## config.mk

```make
export PLATFORM = asap7
export DESIGN_NAME = ps2_key_decoder
export DESIGN_NICKNAME = d
export VERILOG_FILES = /design/src/rtl/ps2_pkg.sv /design/src/rtl/ps2_dir_tracker.sv /design/src/rtl/ps2_key_decoder.sv
export SDC_FILE = /design/constraint.sdc
export NUM_CORES = 1
export LEC_CHECK = 0
export ABC_AREA = 1
export BUFFER_PORTS_ARGS = -buffer_cell BUFx2_ASAP7_75t_R
export CAP_MARGIN = 20
export CORE_AREA = 3 3 15.4 15.6
export CORNER = BC
export DETAILED_ROUTE_END_ITERATION = 7
export DIE_AREA = 0 0 18.4 18.6
export PLACE_DENSITY = 0.51
export REMOVE_ABC_BUFFERS = 1
export SLEW_MARGIN = 20
export SYNTH_ARGS = -nofsm -noshare
export SYNTH_HDL_FRONTEND = slang
export SYNTH_SLANG_ARGS = --single-unit
```

## constraint.sdc

```tcl
# times in ps, capacitances in fF
create_clock -name clk -period 500 [get_ports clk]
set_input_delay 25 -clock clk [delete_from_list [all_inputs] [get_ports clk]]
set_output_delay 25 -clock clk [all_outputs]
set_load 2 [all_outputs]
```

## src/rtl/ps2_pkg.sv

```systemverilog
// rtl/ps2_pkg.sv - shared types and byte constants for the PS/2 key decoder
// Holds the prefix-parser state enum, PS/2 prefix/discard bytes,
// direction scancodes and the move encoding used by the decoder and tracker.
package ps2_pkg;

    typedef enum logic [2:0] {
        ST_IDLE,
        ST_EXT,
        ST_BRK,
        ST_EXT_BRK,
        ST_PAUSE
    } ps2_state_t;

    // Prefix bytes
    localparam logic [7:0] CODE_EXT    = 8'hE0;
    localparam logic [7:0] CODE_BRK    = 8'hF0;
    localparam logic [7:0] CODE_PAUSE  = 8'hE1;

    // Controller/keyboard status bytes that never form a key event
    localparam logic [7:0] CODE_ACK    = 8'hFA;
    localparam logic [7:0] CODE_BAT    = 8'hAA;
    localparam logic [7:0] CODE_ECHO   = 8'hEE;
    localparam logic [7:0] CODE_RESEND = 8'hFE;
    localparam logic [7:0] CODE_ERR0   = 8'h00;
    localparam logic [7:0] CODE_ERR1   = 8'hFF;

    // Pause sends E1 followed by seven more bytes
    localparam logic [2:0] PAUSE_SKIP  = 3'd7;

    // Direction scancodes: arrows are E0-prefixed, WASD are plain
    localparam logic [7:0] CODE_UP     = 8'h75;
    localparam logic [7:0] CODE_DOWN   = 8'h72;
    localparam logic [7:0] CODE_LEFT   = 8'h6B;
    localparam logic [7:0] CODE_RIGHT  = 8'h74;
    localparam logic [7:0] CODE_W      = 8'h1D;
    localparam logic [7:0] CODE_S      = 8'h1B;
    localparam logic [7:0] CODE_A      = 8'h1C;
    localparam logic [7:0] CODE_D      = 8'h23;

    // move encoding
    localparam logic [2:0] MOVE_NONE   = 3'd0;
    localparam logic [2:0] MOVE_UP     = 3'd1;
    localparam logic [2:0] MOVE_DOWN   = 3'd2;
    localparam logic [2:0] MOVE_LEFT   = 3'd3;
    localparam logic [2:0] MOVE_RIGHT  = 3'd4;

    function automatic logic is_prefix(input logic [7:0] b);
        return (b == CODE_EXT) || (b == CODE_BRK) || (b == CODE_PAUSE);
    endfunction

    function automatic logic is_discard(input logic [7:0] b);
        return (b == CODE_ACK) || (b == CODE_BAT) || (b == CODE_ECHO) ||
               (b == CODE_RESEND) || (b == CODE_ERR0) || (b == CODE_ERR1);
    endfunction

endpackage

```

## src/rtl/ps2_dir_tracker.sv

```systemverilog
// rtl/ps2_dir_tracker.sv - held-state and last-direction tracking for direction keys
// Ports: clk, resetn (async, active-low); ev strobe with code/make/ext of the
// decoded event; held = {right, left, down, up}; move = last direction pressed.
module ps2_dir_tracker
    import ps2_pkg::*;
#(
    parameter bit WASD_EN = 1'b1
) (
    input  logic       clk,
    input  logic       resetn,
    input  logic       ev,
    input  logic [7:0] code,
    input  logic       make,
    input  logic       ext,
    output logic [3:0] held,
    output logic [2:0] move
);

    logic       dir_hit;
    logic [1:0] dir_idx;
    logic [3:0] dir_bit;
    logic [2:0] dir_move;
    logic [3:0] held_next;
    logic [2:0] move_next;

    // Highest-priority held key: up > down > left > right
    function automatic logic [2:0] fallback(input logic [3:0] h);
        if (h[0])      return MOVE_UP;
        else if (h[1]) return MOVE_DOWN;
        else if (h[2]) return MOVE_LEFT;
        else if (h[3]) return MOVE_RIGHT;
        else           return MOVE_NONE;
    endfunction

    always_comb begin
        dir_hit = 1'b0;
        dir_idx = 2'd0;
        if (ext) begin
            case (code)
                CODE_UP:    begin dir_hit = 1'b1; dir_idx = 2'd0; end
                CODE_DOWN:  begin dir_hit = 1'b1; dir_idx = 2'd1; end
                CODE_LEFT:  begin dir_hit = 1'b1; dir_idx = 2'd2; end
                CODE_RIGHT: begin dir_hit = 1'b1; dir_idx = 2'd3; end
                default:    ;
            endcase
        end else if (WASD_EN) begin
            case (code)
                CODE_W:  begin dir_hit = 1'b1; dir_idx = 2'd0; end
                CODE_S:  begin dir_hit = 1'b1; dir_idx = 2'd1; end
                CODE_A:  begin dir_hit = 1'b1; dir_idx = 2'd2; end
                CODE_D:  begin dir_hit = 1'b1; dir_idx = 2'd3; end
                default: ;
            endcase
        end
    end

    assign dir_bit  = 4'b0001 << dir_idx;
    assign dir_move = {1'b0, dir_idx} + 3'd1;

    always_comb begin
        held_next = held;
        move_next = move;
        if (ev && dir_hit) begin
            if (make) begin
                held_next = held | dir_bit;
                move_next = dir_move;
            end else begin
                held_next = held & ~dir_bit;
                // Only the key currently steering hands over to a remaining one
                if (move == dir_move) begin
                    move_next = fallback(held_next);
                end
            end
        end
    end

    always_ff @(posedge clk or negedge resetn) begin
        if (!resetn) begin
            held <= 4'd0;
            move <= MOVE_NONE;
        end else begin
            held <= held_next;
            move <= move_next;
        end
    end

endmodule

```

## src/rtl/ps2_key_decoder.sv

```systemverilog
// rtl/ps2_key_decoder.sv - PS/2 byte-stream to key-event decoder with direction tracking
// Ports: clk, resetn (async, active-low); key_en/key_data byte input;
// key_valid pulse with keycode/key_make/key_ext; held/move direction state;
// err pulse on malformed or timed-out prefix sequences.
module ps2_key_decoder
    import ps2_pkg::*;
#(
    parameter int TIMEOUT = 2_500_000,
    parameter bit WASD_EN = 1'b1
) (
    input  logic       clk,
    input  logic       resetn,
    input  logic       key_en,
    input  logic [7:0] key_data,
    output logic       key_valid,
    output logic [7:0] keycode,
    output logic       key_make,
    output logic       key_ext,
    output logic [3:0] held,
    output logic [2:0] move,
    output logic       err
);

    localparam int CNT_W = (TIMEOUT > 2) ? $clog2(TIMEOUT) : 1;
    localparam logic [CNT_W-1:0] CNT_LAST = CNT_W'(TIMEOUT - 1);

    ps2_state_t       state, state_next;
    logic [CNT_W-1:0] cnt, cnt_next;
    logic [2:0]       skip, skip_next;
    logic             ev;
    logic [7:0]       ev_code;
    logic             ev_make;
    logic             ev_ext;
    logic             err_next;

    always_comb begin
        state_next = state;
        cnt_next   = cnt;
        skip_next  = skip;
        ev         = 1'b0;
        ev_code    = key_data;
        ev_make    = 1'b1;
        ev_ext     = 1'b0;
        err_next   = 1'b0;

        if (key_en) begin
            cnt_next = '0;
            case (state)
                ST_IDLE: begin
                    if (key_data == CODE_EXT) begin
                        state_next = ST_EXT;
                    end else if (key_data == CODE_BRK) begin
                        state_next = ST_BRK;
                    end else if (key_data == CODE_PAUSE) begin
                        state_next = ST_PAUSE;
                        skip_next  = PAUSE_SKIP;
                    end else if (!is_discard(key_data)) begin
                        ev = 1'b1;
                    end
                end
                ST_EXT: begin
                    if (key_data == CODE_BRK) begin
                        state_next = ST_EXT_BRK;
                    end else if (key_data != CODE_EXT) begin
                        ev         = 1'b1;
                        ev_ext     = 1'b1;
                        state_next = ST_IDLE;
                    end
                end
                ST_BRK, ST_EXT_BRK: begin
                    state_next = ST_IDLE;
                    if (is_prefix(key_data)) begin
                        err_next = 1'b1;
                    end else begin
                        ev      = 1'b1;
                        ev_make = 1'b0;
                        ev_ext  = (state == ST_EXT_BRK);
                    end
                end
                ST_PAUSE: begin
                    // Trailing Pause bytes are swallowed unparsed
                    skip_next = skip - 3'd1;
                    if (skip == 3'd1) begin
                        ev         = 1'b1;
                        ev_code    = CODE_PAUSE;
                        state_next = ST_IDLE;
                    end
                end
                default: state_next = ST_IDLE;
            endcase
        end else if (state != ST_IDLE) begin
            if (cnt == CNT_LAST) begin
                state_next = ST_IDLE;
                cnt_next   = '0;
                skip_next  = 3'd0;
                err_next   = 1'b1;
            end else if (cnt != '1) begin
                cnt_next = cnt + 1'b1;
            end
        end
    end

    always_ff @(posedge clk or negedge resetn) begin
        if (!resetn) begin
            state     <= ST_IDLE;
            cnt       <= '0;
            skip      <= 3'd0;
            key_valid <= 1'b0;
            keycode   <= 8'd0;
            key_make  <= 1'b0;
            key_ext   <= 1'b0;
            err       <= 1'b0;
        end else begin
            state     <= state_next;
            cnt       <= cnt_next;
            skip      <= skip_next;
            key_valid <= ev;
            err       <= err_next;
            if (ev) begin
                keycode  <= ev_code;
                key_make <= ev_make;
                key_ext  <= ev_ext;
            end
        end
    end

    ps2_dir_tracker #(
        .WASD_EN (WASD_EN)
    ) u_dir (
        .clk    (clk),
        .resetn (resetn),
        .ev     (ev),
        .code   (ev_code),
        .make   (ev_make),
        .ext    (ev_ext),
        .held   (held),
        .move   (move)
    );

endmodule

```

# --- Word level (Yosys, flattened, before mapping) ---
# Index checks and enable logic that the tools add are counted.
classes:
  mux: 55
  bitwise_logic: 3
  addsub: 3
  eq_ne: 32
  n_reduce_logical: 22
  shift: 1
ops:
  columns: ["op", "count"]
  rows:
  - ["$mux 22", 4]
  - ["$eq 8x8->1 const B", 8]
  - ["$mux 3", 19]
  - ["$eq 8x7->1 const B", 4]
  - ["$eq 8x5->1 const B", 3]
  - ["$mux 8", 3]
  - ["$add 22x1->22 const B", 1]
  - ["$eq 22x22->1 const B", 1]
  - ["$ne 22x22->1 const B", 1]
  - ["$mux 1", 21]
  - ["$ne 3x3->1 const B", 4]
  - ["$pmux 2 s3", 2]
  - ["$pmux 3 s3", 1]
  - ["$eq 8x6->1 const B", 1]
  - ["$logic_not 8->1", 1]
  - ["$ne 8x8->1 const B", 1]
  - ["$reduce_or 4->1", 2]
  - ["$logic_or 1x1->1", 7]
  - ["$eq 3x1->1 const B", 2]
  - ["$eq 3x2->1 const B", 2]
  - ["$pmux 3 s2", 1]
  - ["$reduce_and 6->1", 1]
  - ["$reduce_bool 2->1", 3]
  - ["$reduce_bool 3->1", 2]
  - ["20 further kinds", 21]
totals:
  inputBits: 11
  elab_cells: 126
  reg_bits: 47
  output_inout_bits: 19

# --- Longest topological paths before layout ---
# Gate-level depths: netlist of run 1.
depth:
  depth_word: 16
  depth_mapped: 16
  mapped_depth_nobuf: 16

# --- Modules after synthesis ---
# From an unflattened synthesis of run 1, not the netlist that was laid out.
unflattened:
  hier_cells: 564
  area_unflattened_um2: 67.549
modules_own_cells:
  columns: ["mod", "n_inst", "area_per_inst_um2", "cells_each"]
  rows:
  - ["ps2_key_decoder", 1, 50.549, 414]
  - ["ps2_dir_tracker", 1, 17.000, 150]

# --- Worst setup path after synthesis of run 1 ---
# Ideal clock, no wire load.
synth_path:
  path_type: "reg2reg"
  startpoint: "register skip[0]"
  endpoint: "register u_dir.move[0]"
  arrival_ps: 274.1
  path_buffers: 1
  setup_slack_ps: 210.9
  path_stages_with_launch: 16
  t_required_ps: 485.0
  path_cell_list: "DFFASRHQNx1 -> INVx2 -> AND3x4 -> BUFx12f -> AOI21x1 -> NAND2x2 -> NOR2x1 -> AOI21x1 -> NAND2x2 -> NAND2x2 -> NOR2x2 -> OAI21x1 -> NAND2x1 -> OAI21x1 -> NAND3x1 -> NAND2x2"
synth_between:
  elab_chain_len: 15
  word_cells_on_any_way: 36
  cone_classes: "add/sub: 1; eq/ne: 10; shift: 1; mux: 17; bitwise: 2; reduce/logical: 5"
synth_lines:
  columns: ["element", "line_no", "source"]
  rows:
  - ["start, declared", "ps2_key_decoder.sv:29", "logic [2:0] skip, skip_next;"]
  - ["start signal, assigned", "ps2_key_decoder.sv:116", "skip <= skip_next;"]
  - ["$eq 3x1->1 *", "ps2_key_decoder.sv:83", "if (skip == 3'd1) begin"]
  - ["$mux 8", "ps2_key_decoder.sv:83", null]
  - ["$mux 8", "ps2_key_decoder.sv:48", "case (state)"]
  - ["$mux 8", "ps2_key_decoder.sv:46", "if (key_en) begin"]
  - ["$eq 8x6->1, or another cell as far along", "ps2_dir_tracker.sv:47", "case (code)"]
  - ["$pmux 2 s3, on equally long branches", "ps2_dir_tracker.sv:47, ps2_dir_tracker.sv:39", null]
  - ["$mux 2", "ps2_dir_tracker.sv:38", "if (ext) begin"]
  - ["$shl 1x2->4", "ps2_dir_tracker.sv:57", "assign dir_bit = 4'b0001 << dir_idx;"]
  - ["$not 4->4", "ps2_dir_tracker.sv:68", "held_next = held & ~dir_bit;"]
  - ["$and 4x4->4", "ps2_dir_tracker.sv:68", null]
  - ["$mux 3", "ps2_dir_tracker.sv:30", "else if (h[2]) return MOVE_LEFT;"]
  - ["$mux 3", "ps2_dir_tracker.sv:29", "else if (h[1]) return MOVE_DOWN;"]
  - ["$mux 3", "ps2_dir_tracker.sv:28", "if (h[0]) return MOVE_UP;"]
  - ["$mux 3", "ps2_dir_tracker.sv:70", "if (move == dir_move) begin"]
  - ["$mux 3", "ps2_dir_tracker.sv:64", "if (make) begin"]
  - ["end signal, assigned", "ps2_dir_tracker.sv:83", "move <= move_next;"]
  - ["end, declared", "ps2_dir_tracker.sv:16", "output logic [2:0] move"]
# Mark *: on every way between the ends. The rest lies on a longest branch, timed or not. The select of a mux whose other input is x is not followed.
# A chain may end at the register's enable or synchronous reset.

# --- Worst setup path after layout of run 1 ---
layout_path:
  startpoint: "register cnt[0]"
  endpoint: "register cnt[6]"
layout_between:
  elab_chain_len: 5
  word_cells_on_any_way: 9
  cone_classes: "add/sub: 1; eq/ne: 2; mux: 4; reduce/logical: 2"
layout_lines:
  columns: ["element", "line_no", "source"]
  rows:
  - ["start, declared", "ps2_key_decoder.sv:28", "logic [CNT_W-1:0] cnt, cnt_next;"]
  - ["start signal, assigned", "ps2_key_decoder.sv:115", "cnt <= cnt_next;"]
  - ["$add 22x1->22", "ps2_key_decoder.sv:98", "cnt_next = cnt + 1'b1;"]
  - ["$mux 22", "ps2_key_decoder.sv:97", "end else if (cnt != '1) begin"]
  - ["$mux 22", "ps2_key_decoder.sv:92", "if (cnt == CNT_LAST) begin"]
  - ["$mux 22", "ps2_key_decoder.sv:91", "end else if (state != ST_IDLE) begin"]
  - ["$mux 22", "ps2_key_decoder.sv:46", null]
# Parallel ways exist; a longest one is shown, timed or not. The select of a mux whose other input is x is not followed.

==> results of run 1 <==
[metrics by stage]
step	power, mW	instance area, sq um	utilization
4_1_cts	0.4406	59.31	0.3948
6_report	0.4336	59.31	0.3948
3_5_place_dp	0.3496	58.41	0.3887
2_1_floorplan	0.3037	53.58	-
3_3_place_gp	0.3477	58.41	0.3887
5_1_grt	0.4539	59.31	0.3948
[per-layer routing]
layer,global-route usage,up-vias
M1,-,1462
M2,0.08964,2044
M3,0.07254,97
M4,0.01149,23
M5,0.009950,0
M6,0,0
M7,0,-
[cell families after synthesis]
family | Yosys count | synth area share
compound gates | 111 | 0.2214
xor+xnor | 6 | 0.01854
fa+ha+maj | 1 | 0.002490
buf+inv | 85 | 0.08799
flops | 47 | 0.3381
other cells | 1 | 0.0008301
simple gates | 171 | 0.3307
[sequential cells by signal, summed over array words and instances (netlist names), 3 cells and up]
signal / flops
cnt: 22
keycode: 8
skip: 3
state: 3
u_dir.held: 4
u_dir.move: 3
[power by group through the flow]
stage	Combinational (mW)	Clock (mW)	Sequential [mW]
6_report	0.187	0.0902	0.156
2_1_floorplan	0.146	0	0.158
3_5_place_dp	0.189	0	0.160
4_1_cts	0.190	0.0937	0.157
5_1_grt	0.199	0.0973	0.158
3_3_place_gp	0.188	0	0.160
[layout make-up]
class                   instances  area [sq um]
fillers                       803         90.94
flip-flops and latches         47         17.82
tie cells                      47         2.056
multi-input cells             289         30.20
clock buffers                   7        0.8165
clock inverters                 1       0.08748
repair buffers                 30         2.202
inverters                      76         3.514
well taps                      90         2.624
[worst min path at each step]
stage,startpoint,endpoint,slack [ps]
after floorplan,resetn,cnt[0],8
after global placement,keycode[5],keycode[5],38
after detailed placement,keycode[5],keycode[5],38
after CTS,key_data[4],state[1],3
after global routing,key_data[4],state[1],3
final,resetn,u_dir.move[2],4
[placed cells by master (no fill, tap or decap), drive strengths merged, types with 2 or more instances in the layout]
master	synthesis	routed
INV	76	77
NOR2	57	57
DFFASRHQN	47	47
TIEHI	1	47
AO21	44	44
NAND2	44	44
BUF	9	37
AND3	29	29
OAI21	21	21
AND2	21	21
AOI21	19	19
OA21	17	17
AND4	6	6
NAND3	6	6
XOR2	5	5
NOR3	4	4
AO32	3	3
OR3	2	2
AOI22	2	2
AOI211	2	2
==> results by group, run 1 <==
Status
  – Status: completed

Power and ir drop
  – Clock share of power: 0.208
  – Switching Share: 0.4137
  – Reg power frac: 0.361
  – Maximum vdd drop: 2.132 mV
  – Gate power share: 0.431
  – P_sw: 0.1794 mW
  – Pint: 0.2542 mW
  – Power density over the cells: 7311 mW/mm^2
  – Pleak: 30.35 nW

Route
  – Max Used Layer: M5
  – Drt first pass iters: 2
  – Vias/cell: 6.177
  – DR WL/cell: 1.789 microns
  – Final wirelength: 1050 microns
  – DRT antenna net count: 0
  – DR WL M3: 499 microns
  – WL M4: 41 microns
  – Drt first-iter violations: 85
  – Via count: 3,626
  – Wl on M2: 475 microns
  – Residual DRC: 0

Worst setup path
  – RR Startpoint: cnt[0]
  – Critical Path AT: 398 ps
  – R2R Setup Slk: 134 ps
  – Crit path buf inv count: 2
  – Crit path required time: 533 ps
  – Crit. End Element: register
  – Critical-path cell list: NOR2x2 -> AND2x4 -> AND3x2 -> AND4x1 -> NAND2x1 -> NAND2x1 -> NOR2x1 -> AOI21x1 -> BUFx3 -> INVx2 -> OA21x2 -> NOR2x1
  – Setup crit end: cnt[6]
  – Cell family with most CP delay: simple AND/OR/NAND/NOR gates
  – Worst R2R Path Depth: 12
  – CP startpoint kind: register
  – Crit path max-delay cell type: DFFASRHQNx1
  – Slowest stage delay, CP: 57 ps
  – Crit Path Category: register to register
  – Crit path launch: cnt[0]
  – Worst path depth: 12
  – Crit-path max FO: 18
  – RR Endpoint: cnt[6]

Synth
  – Yosys reg bits: 47
  – Area leader, netlist: DFFASRHQNx1
  – Warnings from Yosys: 1
  – Mapped Area: 52.69 sq um
  – Cell variety after synth: 41
  – Post-synth top cells: 68 x INVx1, 49 x NOR2x1, 47 x DFFASRHQNx1
  – Most frequent cell after synthesis: INVx1
  – Top post-synthesis cells by area: DFFASRHQNx1 34%, NOR2x1 8.1%, AO21x1 7.3%
  – Sequential cell area fraction in the yosys report: 0.3381
  – Post-Syn Area per Cell: 0.1249 sq um
  – Synth async-reset ratio: 1.000
  – Syn Inst Count: 422
  – Synth top area share: 0.3381
  – Primary FF master, synth: DFFASRHQNx1

CTS
  – Post-CTS setup buffer count: 0
  – CTS Sinks: 47
  – CTS tree: built
  – Root Driver: BUFx4
  – H-tree depth: 2
  – Clk slew on worst S/H paths: 21 ps
  – CTS Hold Bufs: 0
  – Post-cts repair resize count: 0
  – Clk Latency, worst-skew pair: 45 ps
  – Max clock buf depth: 2
  – CTS Buf Count: 5

Global route
  – Pin count of the biggest net entering global routing: 48
  – Global-route wire length before repair: 1689 microns
  – Total track usage: 0.03789
  – Vias in the first global route: 3,363
  – Total gr overflow: 0

Layout
  – # nets final: 507
  – Share of post-route cells with drive strength above 1: 0.2274
  – Final non-filler cell total: 587
  – Synth-to-Final Area Change: 12.56%
  – ANT cells: 0

Die
  – Site Rows: 45
  – Die area: 342.2 sq um
  – Die width: 18.40 microns
  – Core Area: 150.2 sq um
  – I/O pins: 30
  – Die H: 18.60 microns
  – Initial Util: 0.3507

Placed design
  – DP HPWL: 824.4 microns
  – GP Congestion: 0.5519
  – Placed Cells: 579
  – IO Port Bufs: 29
  – Placement Setup Slack: 144.5 ps

Timing
  – Count of final max-slew check failures: 0
  – Setup TNS: 0 ps
  – Setup violators final: 0
  – Final Cycle Share: 0.7313
  – Relative slew slack: 0.4586
  – Tmin final: 365.6 ps
  – Slew @ Worst Pin: 173.2 ps
  – Peak Freq: 2735 MHz
  – Hold Worst Slack: 4.010 ps
  – Setup ws final: 134.4 ps
  – Unrepaired setup endpoints after global routing: no
  – Clk_skew: 3.113 ps
  – Final hold viol count: 0

Hold path
  – Worst hold path class: input pin to async pin

Job
  – Max-cap violations: 0
Power figures use the tool's default switching activity.
==> run 2, diff against run 1 <==
Settings changed: ABC_AREA 1 to 0, CORE_AREA 3 3 15.4 15.6 to 3 3 14.5 14.7, DIE_AREA 0 0 18.4 18.6 to 0 0 17.5 17.7, PLACE_DENSITY 0.51 to 0.53.
Clock period 500 ps to 310 ps, I/O delays scaled along.
==> results by group, run 2 <==
Power and ir drop
  – Reg power frac: 0.384 (was 0.361)
  – Maximum vdd drop: 3.410 mV (was 2.132 mV)
  – Clock share of power: 0.192 (was 0.208)
  – Gate power share: 0.424 (was 0.431)
  – Pint: 0.4009 mW (was 0.2542 mW)
  – Switching Share: 0.4113 (was 0.4137)
  – P_sw: 0.2801 mW (was 0.1794 mW)
  – Power density over the cells: 12,930 mW/mm^2 (was 7311 mW/mm^2)
  – Pleak: 26.05 nW (was 30.35 nW)

CTS
  – CTS Buf Count: 5 (unchanged)
  – Post-CTS setup buffer count: 0 (unchanged)
  – H-tree depth: 2 (unchanged)
  – CTS tree: built (unchanged)
  – Root Driver: BUFx4 (unchanged)
  – CTS Sinks: 47 (unchanged)
  – Max clock buf depth: 2 (unchanged)
  – Clk Latency, worst-skew pair: 46 ps (was 45 ps)
  – Clk slew on worst S/H paths: 22 ps (was 21 ps)

Route
  – Via count: 3,293 (was 3,626)
  – DR WL M3: 483 microns (was 499 microns)
  – DRT antenna net count: 0 (unchanged)
  – Vias/cell: 6.470 (was 6.177)
  – Drt first-iter violations: 75 (was 85)
  – Drt first pass iters: 4 (was 2)
  – DR WL/cell: 1.906 microns (was 1.789 microns)
  – WL M4: 76 microns (was 41 microns)
  – Wl on M2: 395 microns (was 475 microns)
  – Residual DRC: 0 (unchanged)
  – Final wirelength: 970 microns (was 1050 microns)

Worst setup path
  – CP startpoint kind: register (unchanged)
  – Critical Path AT: 333 ps (was 398 ps)
  – Crit Path Category: register to register (unchanged)
  – RR Startpoint: cnt[3] (was cnt[0])
  – RR Endpoint: cnt[7] (was cnt[6])
  – Crit path buf inv count: 1 (was 2)
  – Critical-path cell list: OR5x1 -> OR4x1 -> OR3x2 -> OR3x1 -> AOI21x1 -> BUFx3 -> OR3x1 -> XOR2x2 -> AND2x2 (was NOR2x2 -> AND2x4 -> AND3x2 -> AND4x1 -> NAND2x1 -> NAND2x1 -> NOR2x1 -> AOI21x1 -> BUFx3 -> INVx2 -> OA21x2 -> NOR2x1)
  – Slowest stage delay, CP: 49 ps (was 57 ps)
  – Worst R2R Path Depth: 9 (was 12)
  – Crit path required time: 343 ps (was 533 ps)
  – Cell family with most CP delay: simple AND/OR/NAND/NOR gates (unchanged)
  – Crit. End Element: register (unchanged)
  – Cell repeated most along the worst path: OR3x1
  – Crit path max-delay cell type: DFFASRHQNx1 (unchanged)
  – R2R Setup Slk: 11 ps (was 134 ps)
  – Crit-path max FO: 7 (was 18)

Global route
  – Global-route wire length before repair: 1529 microns (was 1689 microns)
  – Total track usage: 0.03792 (was 0.03789)
  – Total gr overflow: 0 (unchanged)
  – Vias in the first global route: 3,003 (was 3,363)
  – Pin count of the biggest net entering global routing: 48 (unchanged)

Layout
  – Biggest regs: cnt x22, keycode x8, u_dir.held x4 (unchanged)
  – # nets final: 435 (was 507)
  – Most frequent cells in the layout: 47 x DFFASRHQNx1, 47 x TIEHIx1, 39 x INVx1 (was 68 x INVx1, 49 x NOR2x1, 47 x DFFASRHQNx1, 47 x TIEHIx1, 44 x AO21x1)
  – Share of post-route cells with drive strength above 1: 0.2706 (was 0.2274)
  – Largest register by flop count: cnt (unchanged)
  – Post-layout util: 0.4055 (was 0.3948)
  – Largest register FFs: 22 (unchanged)
  – Synth-to-Final Area Change: 16.71% (was 12.56%)
  – ANT cells: 0 (unchanged)

Synth
  – Primary FF master, synth: DFFASRHQNx1 (unchanged)
  – Cell variety after synth: 36 (was 41)
  – Most frequent cell after synthesis: DFFASRHQNx1 (was INVx1)
  – Post-Syn Area per Cell: 0.1319 sq um (was 0.1249 sq um)
  – Post-synth top cells: 47 x DFFASRHQNx1, 39 x INVx1, 30 x NAND2x1 (was 68 x INVx1, 49 x NOR2x1, 47 x DFFASRHQNx1)
  – Area leader, netlist: DFFASRHQNx1 (unchanged)
  – Synth top area share: 0.3950 (was 0.3381)
  – Synth async-reset ratio: 1.000 (unchanged)
  – Top post-synthesis cells by area: DFFASRHQNx1 39%, NAND2x1 5.8%, AO21x1 5.2% (was DFFASRHQNx1 34%, NOR2x1 8.1%, AO21x1 7.3%)
  – Syn Inst Count: 342 (was 422)
  – Mapped Area: 45.11 sq um (was 52.69 sq um)
  – Yosys reg bits: 47 (unchanged)
  – Sequential cell area fraction in the yosys report: 0.3950 (was 0.3381)
  – Warnings from Yosys: 1 (unchanged)

Timing
  – Relative slew slack: 0.4947 (was 0.4586)
  – Setup ws final: 10.66 ps (was 134.4 ps)
  – Setup violators final: 0 (unchanged)
  – Peak Freq: 3341 MHz (was 2735 MHz)
  – Slew @ Worst Pin: 161.7 ps (was 173.2 ps)
  – Clk_skew: 3.673 ps (was 3.113 ps)
  – Final Cycle Share: 0.9656 (was 0.7313)
  – Count of final max-slew check failures: 0 (unchanged)
  – Final hold viol count: 0 (unchanged)
  – Unrepaired setup endpoints after global routing: no (unchanged)
  – Tmin final: 299.3 ps (was 365.6 ps)
  – Hold Worst Slack: 3.723 ps (was 4.010 ps)

Hold path
  – Worst Hold Endpoint: keycode[1]
  – Hold_sp: key_data[1]
  – Worst hold path stage count: 3
  – Worst hold path class: input pin to register (was input pin to async pin)

Placed design
  – Placement Setup Slack: 13.23 ps (was 144.5 ps)
  – GP Congestion: 0.5274 (was 0.5519)
  – DP HPWL: 756.1 microns (was 824.4 microns)
  – IO Port Bufs: 29 (unchanged)

Die
  – Initial Util: 0.3475 (was 0.3507)
  – Core Area: 129.8 sq um (was 150.2 sq um)
  – Die H: 17.70 microns (was 18.60 microns)
  – Die area: 309.8 sq um (was 342.2 sq um)
  – Site Rows: 42 (was 45)
  – Die width: 17.50 microns (was 18.40 microns)
  – I/O pins: 30 (unchanged)

Job
  – Max-cap violations: 0 (unchanged)

Status
  – Status: completed (unchanged)
run 2: cell type report:
cell class,instances,area (sq um)
Sequential cell,47,17.82
Fill cell,706,77.17
Multi-Input combinational cell,236,23.95
Timing Repair Buffer,47,3.616
Tap cell,84,2.449
Clock buffer,5,0.5103
Inverter,40,1.764
Tie cell,47,2.056
Clock inverter,3,0.4811
run 2: per-layer routing:
layer | up-vias | track usage | part of all wire
M1 | 1304 | - | -
M4 | 24 | 0.01894 | 0.078
M7 | - | 0 | 0
M3 | 108 | 0.07319 | 0.50
M6 | 0 | 0 | 0
M5 | 0 | 0.007105 | 0.014
M2 | 1857 | 0.08519 | 0.41
run 2: metrics by stage:
| stage | cells | TNS, ps | power (mW) | cell area [sq um] |
|---|---|---|---|---|
| floorplan | 370 | -37.99 | 0.4684 | 45.59 |
| global placement | 496 | 0 | 0.5583 | 51.29 |
| detailed placement | 496 | 0 | 0.5600 | 51.29 |
| CTS | 508 | 0 | 0.6922 | 52.58 |
| global route | 509 | 0 | 0.7132 | 52.65 |
| finish | 509 | 0 | 0.6810 | 52.65 |
run 2: power groups by stage:
| stage | registers (mW) | logic (mW) | clock network, mW |
|---|---|---|---|
| 3_5_place_dp | 0.267 | 0.293 | 0 |
| 4_1_cts | 0.262 | 0.294 | 0.136 |
| 6_report | 0.262 | 0.289 | 0.131 |
| 5_1_grt | 0.265 | 0.307 | 0.142 |
| 3_3_place_gp | 0.267 | 0.291 | 0 |
| 2_1_floorplan | 0.267 | 0.201 | 0 |
run 2: logic make-up (layout without fill, tap and decap cells):
family          count (synthesis)  in the layout  synth area share
xor+xnor                        4              4           0.01422
simple gates                  146            146            0.3048
buf+inv                        58             95           0.07304
fa+ha+maj                       2              2          0.005818
compound gates                 84             84            0.2062
other cells                     1             47         0.0009696
flops                          47             47            0.3950
run 2: worst register-to-register path: cells and delay by family (launching register included):
kind	cells	stage delay [ps]
buffers and inverters	1	25
AOI/OAI and AO/OA	1	25
xor gates and xnor gates	1	25
DFF	1	49
and+or+nand+nor	6	163
run 2: worst max path at each step:
| stage | to | start | cells after the start |
|---|---|---|---|
| after global routing | cnt[7] | cnt[3] | 9 |
| after global placement | cnt[7] | cnt[3] | 9 |
| final | cnt[7] | cnt[3] | 9 |
| after detailed placement | cnt[4] | cnt[3] | 10 |
| after CTS | cnt[7] | cnt[3] | 9 |
| after floorplan | cnt[19] | cnt[0] | 9 |
run 2: repair_timing:
| item | in CTS | in global routing |
|---|---|---|
| hold endpoints to repair | 5 | 1 |
| hold buffers | 4 | 1 |
| resized for setup | 0 | 0 |
==> run 3, diff against run 2 <==
Settings changed: CTS_BUF_LIST set to BUFx8_ASAP7_75t_R.
==> results by group, run 3 (same netlist as run 2, synthesis figures left out) <==
Status
  – Status: completed (unchanged)

Hold path
  – Worst hold path stage count: 3 (unchanged)
  – Hold_sp: key_en (was key_data[1])
  – Worst Hold Endpoint: skip[2] (was keycode[1])
  – Worst hold path class: input pin to register (unchanged)

Job
  – Max-cap violations: 0 (unchanged)

Layout
  – Biggest regs: cnt x22, keycode x8, u_dir.held x4 (unchanged)
  – Final non-filler cell total: 505 (was 509)
  – Share of post-route cells with drive strength above 1: 0.2637 (was 0.2706)
  – Synth-to-Final Area Change: 16.87% (was 16.71%)
  – Post-layout util: 0.4061 (was 0.4055)
  – # nets final: 431 (was 435)
  – Most frequent cells in the layout: 47 x DFFASRHQNx1, 47 x TIEHIx1, 39 x INVx1 (unchanged)
  – ANT cells: 0 (unchanged)
  – Largest register by flop count: cnt (unchanged)
  – Largest register FFs: 22 (unchanged)

Worst setup path
  – Crit-path max FO: 7 (unchanged)
  – Crit path max-delay cell type: DFFASRHQNx1 (unchanged)
  – Critical-path cell list: OR5x1 -> OR4x1 -> OR3x2 -> OR3x1 -> AOI21x1 -> BUFx3 -> OR3x2 -> OR3x2 -> NAND2x1 -> OA211x2 (was OR5x1 -> OR4x1 -> OR3x2 -> OR3x1 -> AOI21x1 -> BUFx3 -> OR3x1 -> XOR2x2 -> AND2x2)
  – CP startpoint kind: register (unchanged)
  – Slowest stage delay, CP: 47 ps (was 49 ps)
  – R2R Setup Slk: 11 ps (about the same)
  – RR Startpoint: cnt[3] (unchanged)
  – Crit. End Element: register (unchanged)
  – Crit Path Category: register to register (unchanged)
  – Worst R2R Path Depth: 10 (was 9)
  – Critical Path AT: 334 ps (was 333 ps)
  – Crit path required time: 345 ps (was 343 ps)
  – Cell repeated most along the worst path: OR3x2 (was OR3x1)
  – RR Endpoint: cnt[4] (was cnt[7])
  – Crit path launch: cnt[3] (unchanged)

Timing
  – Unrepaired setup endpoints after global routing: no (unchanged)
  – Relative slew slack: 0.5008 (was 0.4947)
  – Final hold viol count: 0 (unchanged)
  – Setup violators final: 0 (unchanged)
  – Clk_skew: 2.746 ps (was 3.673 ps)
  – Count of final max-slew check failures: 0 (unchanged)
  – Slew @ Worst Pin: 159.7 ps (was 161.7 ps)
  – Hold Worst Slack: 3.608 ps (was 3.723 ps)
  – Final Cycle Share: 0.9630 (was 0.9656)
  – Tmin final: 298.5 ps (was 299.3 ps)
  – Peak Freq: 3350 MHz (was 3341 MHz)
  – Setup TNS: 0 ps (unchanged)

CTS
  – H-tree depth: 2 (unchanged)
  – Clk Latency, worst-skew pair: 39 ps (was 46 ps)
  – Root Driver: BUFx8 (was BUFx4)
  – Post-cts repair resize count: 0 (unchanged)
  – CTS tree: built (unchanged)
  – Clk slew on worst S/H paths: 15 ps (was 22 ps)
  – CTS Sinks: 47 (unchanged)
  – Max clock buf depth: 2 (unchanged)
  – CTS Buf Count: 5 (unchanged)

Route
  – Vias/cell: 6.511 (was 6.470)
  – Residual DRC: 0 (unchanged)
  – Final wirelength: 970 microns (unchanged)
  – Via count: 3,288 (was 3,293)
  – Drt first pass iters: 3 (was 4)
  – DRT antenna net count: 0 (unchanged)
  – DR WL/cell: 1.921 microns (was 1.906 microns)
  – Drt first-iter violations: 59 (was 75)

Die
  – Die H: 17.70 microns (unchanged)
  – I/O pins: 30 (unchanged)
  – Site Rows: 42 (unchanged)
  – Initial Util: 0.3475 (unchanged)
  – Core Area: 129.8 sq um (unchanged)
  – Die width: 17.50 microns (unchanged)
  – Die area: 309.8 sq um (unchanged)

Global route
  – Pin count of the biggest net entering global routing: 48 (unchanged)
  – Vias in the first global route: 2,991 (was 3,003)
  – Total gr overflow: 0 (unchanged)
  – Total track usage: 0.03803 (was 0.03792)
  – Global-route wire length before repair: 1532 microns (was 1529 microns)

Power and ir drop
  – Total power: 0.7181 mW (was 0.6810 mW)
  – Power density over the cells: 13,620 mW/mm^2 (was 12,930 mW/mm^2)
  – Pleak: 26.25 nW (was 26.05 nW)
  – Maximum vdd drop: 3.820 mV (was 3.410 mV)

Placed design
  – DP HPWL: 756.1 microns (unchanged)
  – Placed Cells: 496 (unchanged)
  – IO Port Bufs: 29 (unchanged)
  – GP Congestion: 0.5274 (unchanged)
## run 3: cell count changes in the layout (fill, tap and decap cells not counted), sizes merged
cell,previous run,this run
BUF,52,48
## run 3: routing by layer
layer / vias up / wire [microns] / global-route usage
M7: - / 0 / 0
M6: 0 / 0 / 0
M3: 109 / 480 / 0.07310
M4: 28 / 76 / 0.01919
M2: 1855 / 395 / 0.08531
M1: 1296 / - / -
M5: 0 / 18 / 0.007485
## run 3: power by group
group / leakage (nW) / switching, mW / internal, mW / total (mW)
Sequential: 5.03 / 0.0329 / 0.230 / 0.263
Clock: 0.969 / 0.0878 / 0.0801 / 0.168
Combinational: 20.3 / 0.162 / 0.125 / 0.287
## run 3: final cells by class
class | instances | area [sq um]
Tap cell | 84 | 2.449
Clock buffer | 5 | 0.8748
Inverter | 40 | 1.764
Timing Repair Buffer | 43 | 3.324
Multi-Input combinational cell | 236 | 23.95
Clock inverter | 3 | 0.4811
Fill cell | 705 | 77.10
Sequential cell | 47 | 17.82
Tie cell | 47 | 2.056
## run 3: worst max path at each step
stage / cells after the start / endpoint / slack [ps]
2_1_floorplan: 9 / cnt[19] / -13
3_3_place_gp: 9 / cnt[7] / 16
3_5_place_dp: 10 / cnt[4] / 13
4_1_cts: 9 / cnt[7] / 11
5_1_grt: 9 / cnt[7] / 3
6_report: 10 / cnt[4] / 11
## run 3: through the flow
stage / area (sq um) / setup slack (ps)
finish: 52.72 / 11.47
global route: 52.72 / 2.743
CTS: 52.65 / 11.43
floorplan: 45.59 / -13.28
detailed placement: 51.29 / 13.23
global placement: 51.29 / 16.06
## run 3: repair_timing
action                                  4_1_cts  5_1_grt
endpoints found under the setup margin        0        0
hold buffers                                  0        1
hold endpoints to repair                      0        1
setup buffers                                 0        0
## run 3: critical path, delay by kind of cell (launching register included)
family,cells,cell delay [ps]
DFF,1,47
buffers and inverters,1,25
and+or+nand+nor,7,171
AOI/OAI and AO/OA,2,50
